[src/rtl/ulpi_rx_packetizer.sv]
// ULPI receive packetizer: decodes RX CMD status, frames USB packets with
// SOP/EOP/error flags, checks PID/CRC and buffers entries in a FWFT FIFO.
module ulpi_rx_packetizer #(
  parameter int FIFO_DEPTH = 16
) (
  input  logic       i_clk,
  input  logic       i_rst,
  input  logic       i_dir,
  input  logic       i_nxt,
  input  logic [7:0] i_data,
  input  logic       i_ready,
  output logic       o_valid,
  output logic [7:0] o_data,
  output logic       o_sop,
  output logic       o_eop,
  output logic       o_err,
  output logic [1:0] o_linestate,
  output logic [1:0] o_vbus,
  output logic       o_rx_active,
  output logic       o_host_disc,
  output logic       o_id,
  output logic       o_overflow
);

  localparam int AW = $clog2(FIFO_DEPTH);
  localparam int CW = AW + 1;

  typedef enum logic [1:0] {
    ST_IDLE = 2'd0,
    ST_PID  = 2'd1,
    ST_BODY = 2'd2,
    ST_DROP = 2'd3
  } state_t;

  function automatic logic [4:0] crc5_byte(input logic [4:0] crc, input logic [7:0] b);
    logic [4:0] c;
    c = crc;
    for (int i = 0; i < 8; i++) begin
      if (c[4] ^ b[i]) c = {c[3:0], 1'b0} ^ 5'h05;
      else             c = {c[3:0], 1'b0};
    end
    return c;
  endfunction

  function automatic logic [15:0] crc16_byte(input logic [15:0] crc, input logic [7:0] b);
    logic [15:0] c;
    c = crc;
    for (int i = 0; i < 8; i++) begin
      if (c[15] ^ b[i]) c = {c[14:0], 1'b0} ^ 16'h8005;
      else              c = {c[14:0], 1'b0};
    end
    return c;
  endfunction

  state_t        state_r;
  logic          dir_q_r;
  logic [1:0]    rx_event_r;
  logic [7:0]    pid_r;
  logic [7:0]    hold_data_r;
  logic          hold_sop_r;
  logic          err_flag_r;
  logic [10:0]   body_cnt_r;
  logic [4:0]    crc5_r;
  logic [15:0]   crc16_r;
  logic [10:0]   mem_r [FIFO_DEPTH];
  logic [AW-1:0] wr_ptr_r;
  logic [AW-1:0] rd_ptr_r;
  logic [CW-1:0] count_r;

  logic          rx_cmd_s;
  logic          data_byte_s;
  logic          dir_fall_s;
  logic          eop_s;
  logic          rx_err_s;
  logic          guard_s;
  logic          class_bad_s;
  logic          pkt_bad_s;
  logic          push_s;
  logic [10:0]   push_entry_s;
  logic          wr_en_s;
  logic          pop_s;
  logic [CW-1:0] count_next_s;

  // Bus decode; the guard keeps one slot behind the held byte for a terminator.
  always_comb begin
    rx_cmd_s    = i_dir & dir_q_r & ~i_nxt;
    data_byte_s = i_dir & dir_q_r & i_nxt;
    dir_fall_s  = ~i_dir & dir_q_r;
    eop_s       = (state_r != ST_IDLE) &
                  ((rx_cmd_s & (i_data[5:4] == 2'b00)) | dir_fall_s);
    rx_err_s    = rx_cmd_s & (i_data[5:4] == 2'b11);
    guard_s     = (count_r > CW'(FIFO_DEPTH - 3));
  end

  // Packet verdict evaluated at end of packet.
  always_comb begin
    case (pid_r[1:0])
      2'b01:   class_bad_s = (body_cnt_r != 11'd2) | (crc5_r != 5'b01100);
      2'b11:   class_bad_s = (body_cnt_r < 11'd2) | (body_cnt_r > 11'd1026) |
                             (crc16_r != 16'h800D);
      2'b10:   class_bad_s = (body_cnt_r != 11'd0);
      default: class_bad_s = 1'b0;
    endcase
    pkt_bad_s = err_flag_r | class_bad_s | (pid_r[3:0] != ~pid_r[7:4]) |
                (dir_fall_s & (rx_event_r != 2'b00));
  end

  // Select what the holding register hands to the FIFO this cycle.
  always_comb begin
    push_s       = 1'b0;
    push_entry_s = 11'h000;
    if ((state_r == ST_PID) || (state_r == ST_BODY)) begin
      if (eop_s) begin
        push_s       = 1'b1;
        push_entry_s = {hold_sop_r, 1'b1, pkt_bad_s, hold_data_r};
      end else if (data_byte_s) begin
        push_s = 1'b1;
        if (guard_s) push_entry_s = {1'b0, 1'b1, 1'b1, 8'h00};
        else         push_entry_s = {hold_sop_r, 1'b0, 1'b0, hold_data_r};
      end else begin
        push_s       = 1'b0;
        push_entry_s = 11'h000;
      end
    end else begin
      push_s       = 1'b0;
      push_entry_s = 11'h000;
    end
  end

  // FIFO handshake and occupancy arithmetic.
  always_comb begin
    pop_s        = o_valid & i_ready;
    wr_en_s      = push_s & (count_r != CW'(FIFO_DEPTH));
    count_next_s = count_r + CW'(wr_en_s) - CW'(pop_s);
  end

  assign {o_sop, o_eop, o_err, o_data} = o_valid ? mem_r[rd_ptr_r] : 11'h000;

  // FIFO storage; contents are qualified by o_valid so no reset is needed.
  always_ff @(posedge i_clk) begin
    if (wr_en_s) mem_r[wr_ptr_r] <= push_entry_s;
  end

  // FIFO pointers, occupancy and head-valid flag.
  always_ff @(posedge i_clk or posedge i_rst) begin
    if (i_rst) begin
      wr_ptr_r <= {AW{1'b0}};
      rd_ptr_r <= {AW{1'b0}};
      count_r  <= {CW{1'b0}};
      o_valid  <= 1'b0;
    end else begin
      if (wr_en_s) wr_ptr_r <= wr_ptr_r + AW'(1);
      if (pop_s)   rd_ptr_r <= rd_ptr_r + AW'(1);
      count_r <= count_next_s;
      o_valid <= (count_next_s != {CW{1'b0}});
    end
  end

  // RX CMD status capture and DIR history.
  always_ff @(posedge i_clk or posedge i_rst) begin
    if (i_rst) begin
      dir_q_r     <= 1'b0;
      rx_event_r  <= 2'b00;
      o_linestate <= 2'b00;
      o_vbus      <= 2'b00;
      o_rx_active <= 1'b0;
      o_host_disc <= 1'b0;
      o_id        <= 1'b0;
    end else begin
      dir_q_r <= i_dir;
      if (rx_cmd_s) begin
        rx_event_r  <= i_data[5:4];
        o_linestate <= i_data[1:0];
        o_vbus      <= i_data[3:2];
        o_rx_active <= i_data[4];
        o_host_disc <= (i_data[5:4] == 2'b10);
        o_id        <= i_data[6];
      end
    end
  end

  // Packet framing FSM with running CRC and body length.
  always_ff @(posedge i_clk or posedge i_rst) begin
    if (i_rst) begin
      state_r     <= ST_IDLE;
      pid_r       <= 8'h00;
      hold_data_r <= 8'h00;
      hold_sop_r  <= 1'b0;
      err_flag_r  <= 1'b0;
      body_cnt_r  <= 11'd0;
      crc5_r      <= 5'h1F;
      crc16_r     <= 16'hFFFF;
      o_overflow  <= 1'b0;
    end else begin
      o_overflow <= 1'b0;
      case (state_r)
        ST_IDLE: begin
          if (data_byte_s) begin
            state_r     <= ST_PID;
            pid_r       <= i_data;
            hold_data_r <= i_data;
            hold_sop_r  <= 1'b1;
            err_flag_r  <= 1'b0;
            body_cnt_r  <= 11'd0;
            crc5_r      <= 5'h1F;
            crc16_r     <= 16'hFFFF;
          end
        end
        ST_PID, ST_BODY: begin
          if (eop_s) begin
            state_r <= ST_IDLE;
          end else if (data_byte_s && guard_s) begin
            state_r    <= ST_DROP;
            o_overflow <= 1'b1;
          end else begin
            state_r <= ST_BODY;
            if (rx_err_s) err_flag_r <= 1'b1;
            if (data_byte_s) begin
              hold_data_r <= i_data;
              hold_sop_r  <= 1'b0;
              if (body_cnt_r != 11'h7FF) body_cnt_r <= body_cnt_r + 11'd1;
              crc5_r  <= crc5_byte(crc5_r, i_data);
              crc16_r <= crc16_byte(crc16_r, i_data);
            end
          end
        end
        ST_DROP: begin
          if (eop_s) state_r <= ST_IDLE;
        end
        default: state_r <= ST_IDLE;
      endcase
    end
  end

endmodule
[config.mk]
export PLATFORM = asap7
export DESIGN_NAME = ulpi_rx_packetizer
export DESIGN_NICKNAME = d
export VERILOG_FILES = /design/src/rtl/ulpi_rx_packetizer.sv
export SDC_FILE = /design/constraint.sdc
export NUM_CORES = 1
export LEC_CHECK = 0
export BUFFER_PORTS_ARGS = -buffer_cell BUFx2_ASAP7_75t_R
export CAP_MARGIN = 25
export CELL_PAD_IN_SITES_DETAIL_PLACEMENT = 2
export CELL_PAD_IN_SITES_GLOBAL_PLACEMENT = 2
export CORE_MARGIN = 1
export CORE_UTILIZATION = 39
export CORNER = TC
export CTS_CLUSTER_SIZE = 8
export DETAILED_ROUTE_END_ITERATION = 10
export PLACE_DENSITY = 0.77
export SLEW_MARGIN = 20
export SYNTH_ARGS = -nofsm -noshare
export SYNTH_HDL_FRONTEND = slang
export SYNTH_SLANG_ARGS = --single-unit
[constraint.sdc]
# times in ps, capacitances in fF
create_clock -name i_clk -period 440 [get_ports i_clk]
set_clock_uncertainty 15 [all_clocks]
set_input_delay 88 -clock i_clk [delete_from_list [all_inputs] [get_ports i_clk]]
set_output_delay 88 -clock i_clk [all_outputs]
set_load 0.5 [all_outputs]
==> metrics.txt <==
synthesis-stage register bit count=252; ant diodes=0; Remaining DRCs=0; Yosys warnings=1; H-tree depth=2; Wirelength per Cell=2.623 um; Clk pin slew, worst setup/hold paths=11 ps; Max Fclk=2051 MHz; core area=467.7 um2; drt first-iter violations=260; maximum clock path buffer count=3; antenna-violating nets left=0; Clock Sink Count=252; Post-Syn Area per Cell=0.1348 um2; total power=3.848 mW; Post-Layout Cell Count=1,650; Die Ht=23.70 um; Final HPWL DP=2775 um; CP startpoint kind=register; Die Width=23.70 um; outcome=finished with violations; max_cap viols=0; drt total wl=4328 um; # port buffers=32; Final min period=487.5 ps; CP arrival=385 ps; synthesized cell area=183.6 um2; CP endpoint kind=output port; RSZ-0062 raised after global routing=yes; violated checks=setup timing; async set-reset flop share out of synthesis=0.3016; top_reg_cell synth=DFFHQNx1; Cells after Synth=1,362; Nets=1,493; Slew @ Worst Pin=158.7 ps; largest net degree at the start of global routing=58; Critical Path Fanout Max=7; DP Worst Slack=-5.354 ps; sequential fraction of the synthesis area=0.4364; pwr dens=18,510 nW/um2; Vias=12,240; vias in the first global route=12,030; total gr overflow=0; Final period util=1.108; total negative slack=-474.0 ps; Critical Path RT=337 ps; initial core utilization=0.3926; Root Buffer=BUFx8; Placed Cells=1,587; reg-to-reg slack, setup=37 ps; later-pin clock latency in the skew report=89 ps; DRT Pass-1 Iters=4; Final Hold Vio Count=0; row cnt=80; VDD IR max=7.600 mV; crit path kind=reg -> out; gr usage total=0.09277; fraction of layout cells with a size suffix above 1=0.3416; first-pass GRT wire length=6628 um; path type of the worst min-delay path=in -> reg; final setup fails=11; commonest non-fill, non-tap cell in the layout=DFFHQNx1; commonest cells after routing, fill and taps aside=DFFHQNx1, NAND2x1, AO21x1; Layout area overhead=13.22%; Inserted Clock Buffers=37; routed vias/inst=7.416; Final Max Tran Viols=0; fin worst setup slack=-47.51 ps; CTS tree=built; die area=561.5 um2; Leak Pwr=174.8 nW; worst rel slew slack=0.5041; Synth cell types=38; IO Count=33; post-layout util=0.4445; RD Place Congestion=0.5485
==> report_power, final <==
part           total, mW  switching, mW  internal, mW
logic               1.66          0.713         0.942
clock network      0.856          0.298         0.559
registers           1.34          0.221          1.11
total               3.85           1.23          2.62
==> flip-flops by register name (all words and copies together), names as in the netlist, 2 cells and up <==
signal,cells
rd_ptr_r,4
rx_event_r,2
crc16_r,16
pid_r,8
body_cnt_r,11
o_vbus,2
mem_r,176
hold_data_r,8
wr_ptr_r,4
o_linestate,2
crc5_r,5
state_r,2
count_r,5
==> cell usage after synthesis (all sizes together) (19+ instances only) <==
cell	count	area [um2]
DFFHQN	176	51.32
AO21	159	14.32
NAND2	155	13.56
INV	114	4.986
BUF	105	8.413
NOR2	105	9.185
OA211	88	10.26
OA21	88	8.981
AND2	79	6.911
DFFASRHQN	76	28.81
XNOR2	46	7.377
OR3	42	3.674
OAI21	19	2.216
==> layout make-up <==
cell class	count	area [um2]
fillers	2807	259.8
multi-input cells	890	90.38
flip-flops and latches	252	80.13
repair buffers	108	12.29
clock buffers	49	12.01
inverters	114	5.001
well taps	160	4.666
tie cells	76	3.324
clock inverters	1	0.07290
==> worst max-delay path: stages, from the launching register on <==
cell and delay, ps:
DFFASRHQNx1 58, BUFx6f 26, BUFx24 28, BUFx12f 21, NAND2x2 7, OA211x2 35
OR3x1 32, OA211x2 39, OA21x2 25, BUFx3 17
==> logic make-up after synthesis <==
| kind of cell | Yosys count | synth area share |
|---|---|---|
| AND/OR/NAND/NOR | 442 | 0.2162 |
| AO/OA/AOI/OAI | 390 | 0.2235 |
| flip-flops | 252 | 0.4364 |
| buffers and inverters | 219 | 0.07298 |
| XOR/XNOR | 55 | 0.04804 |
| adder cells (fa/ha/maj) | 3 | 0.002541 |
| other | 1 | 0.0002382 |
==> timing repair <==
action	4_1_cts	5_1_grt
setup buffers	5	0
hold buffers	1	0
endpoints found under the setup margin	11	11
gates cloned	5	3
pin swaps	14	13
resized for setup	21	15
endpoints found under the hold margin	1	0
==> final timing paths <==
kind / startpoint / end / cells after the start
setup / recovery: rd_ptr_r[0] / o_data[2] / 9
hold / removal: i_dir / dir_q_r / 2
setup reg to reg: count_r[3] / o_valid / 9
hold reg to reg: mem_r[6][9] / mem_r[6][9] / 1
max in group asynchronous: i_rst / crc5_r[4] / 3
min in group asynchronous: i_rst / rx_event_r[0] / 2
==> layer usage <==
metal | routed length, um | global-route usage
M6 | 0 | 0
M3 | 2203 | 0.1965
M7 | 0 | 0
M4 | 217 | 0.01979
M5 | 74 | 0.01480
M2 | 1833 | 0.2186
==> per-stage QoR <==
| step | hold WS (ps) | cell area (um2) |
|---|---|---|
| 2_1_floorplan | 37.24 | 186.9 |
| 3_3_place_gp | 38.56 | 192.2 |
| 3_5_place_dp | 39.10 | 192.2 |
| 4_1_cts | 5.207 | 207.2 |
| 5_1_grt | 4.657 | 207.9 |
| 6_report | 8.739 | 207.9 |
Note: power is estimated with default switching activity, not from simulation.
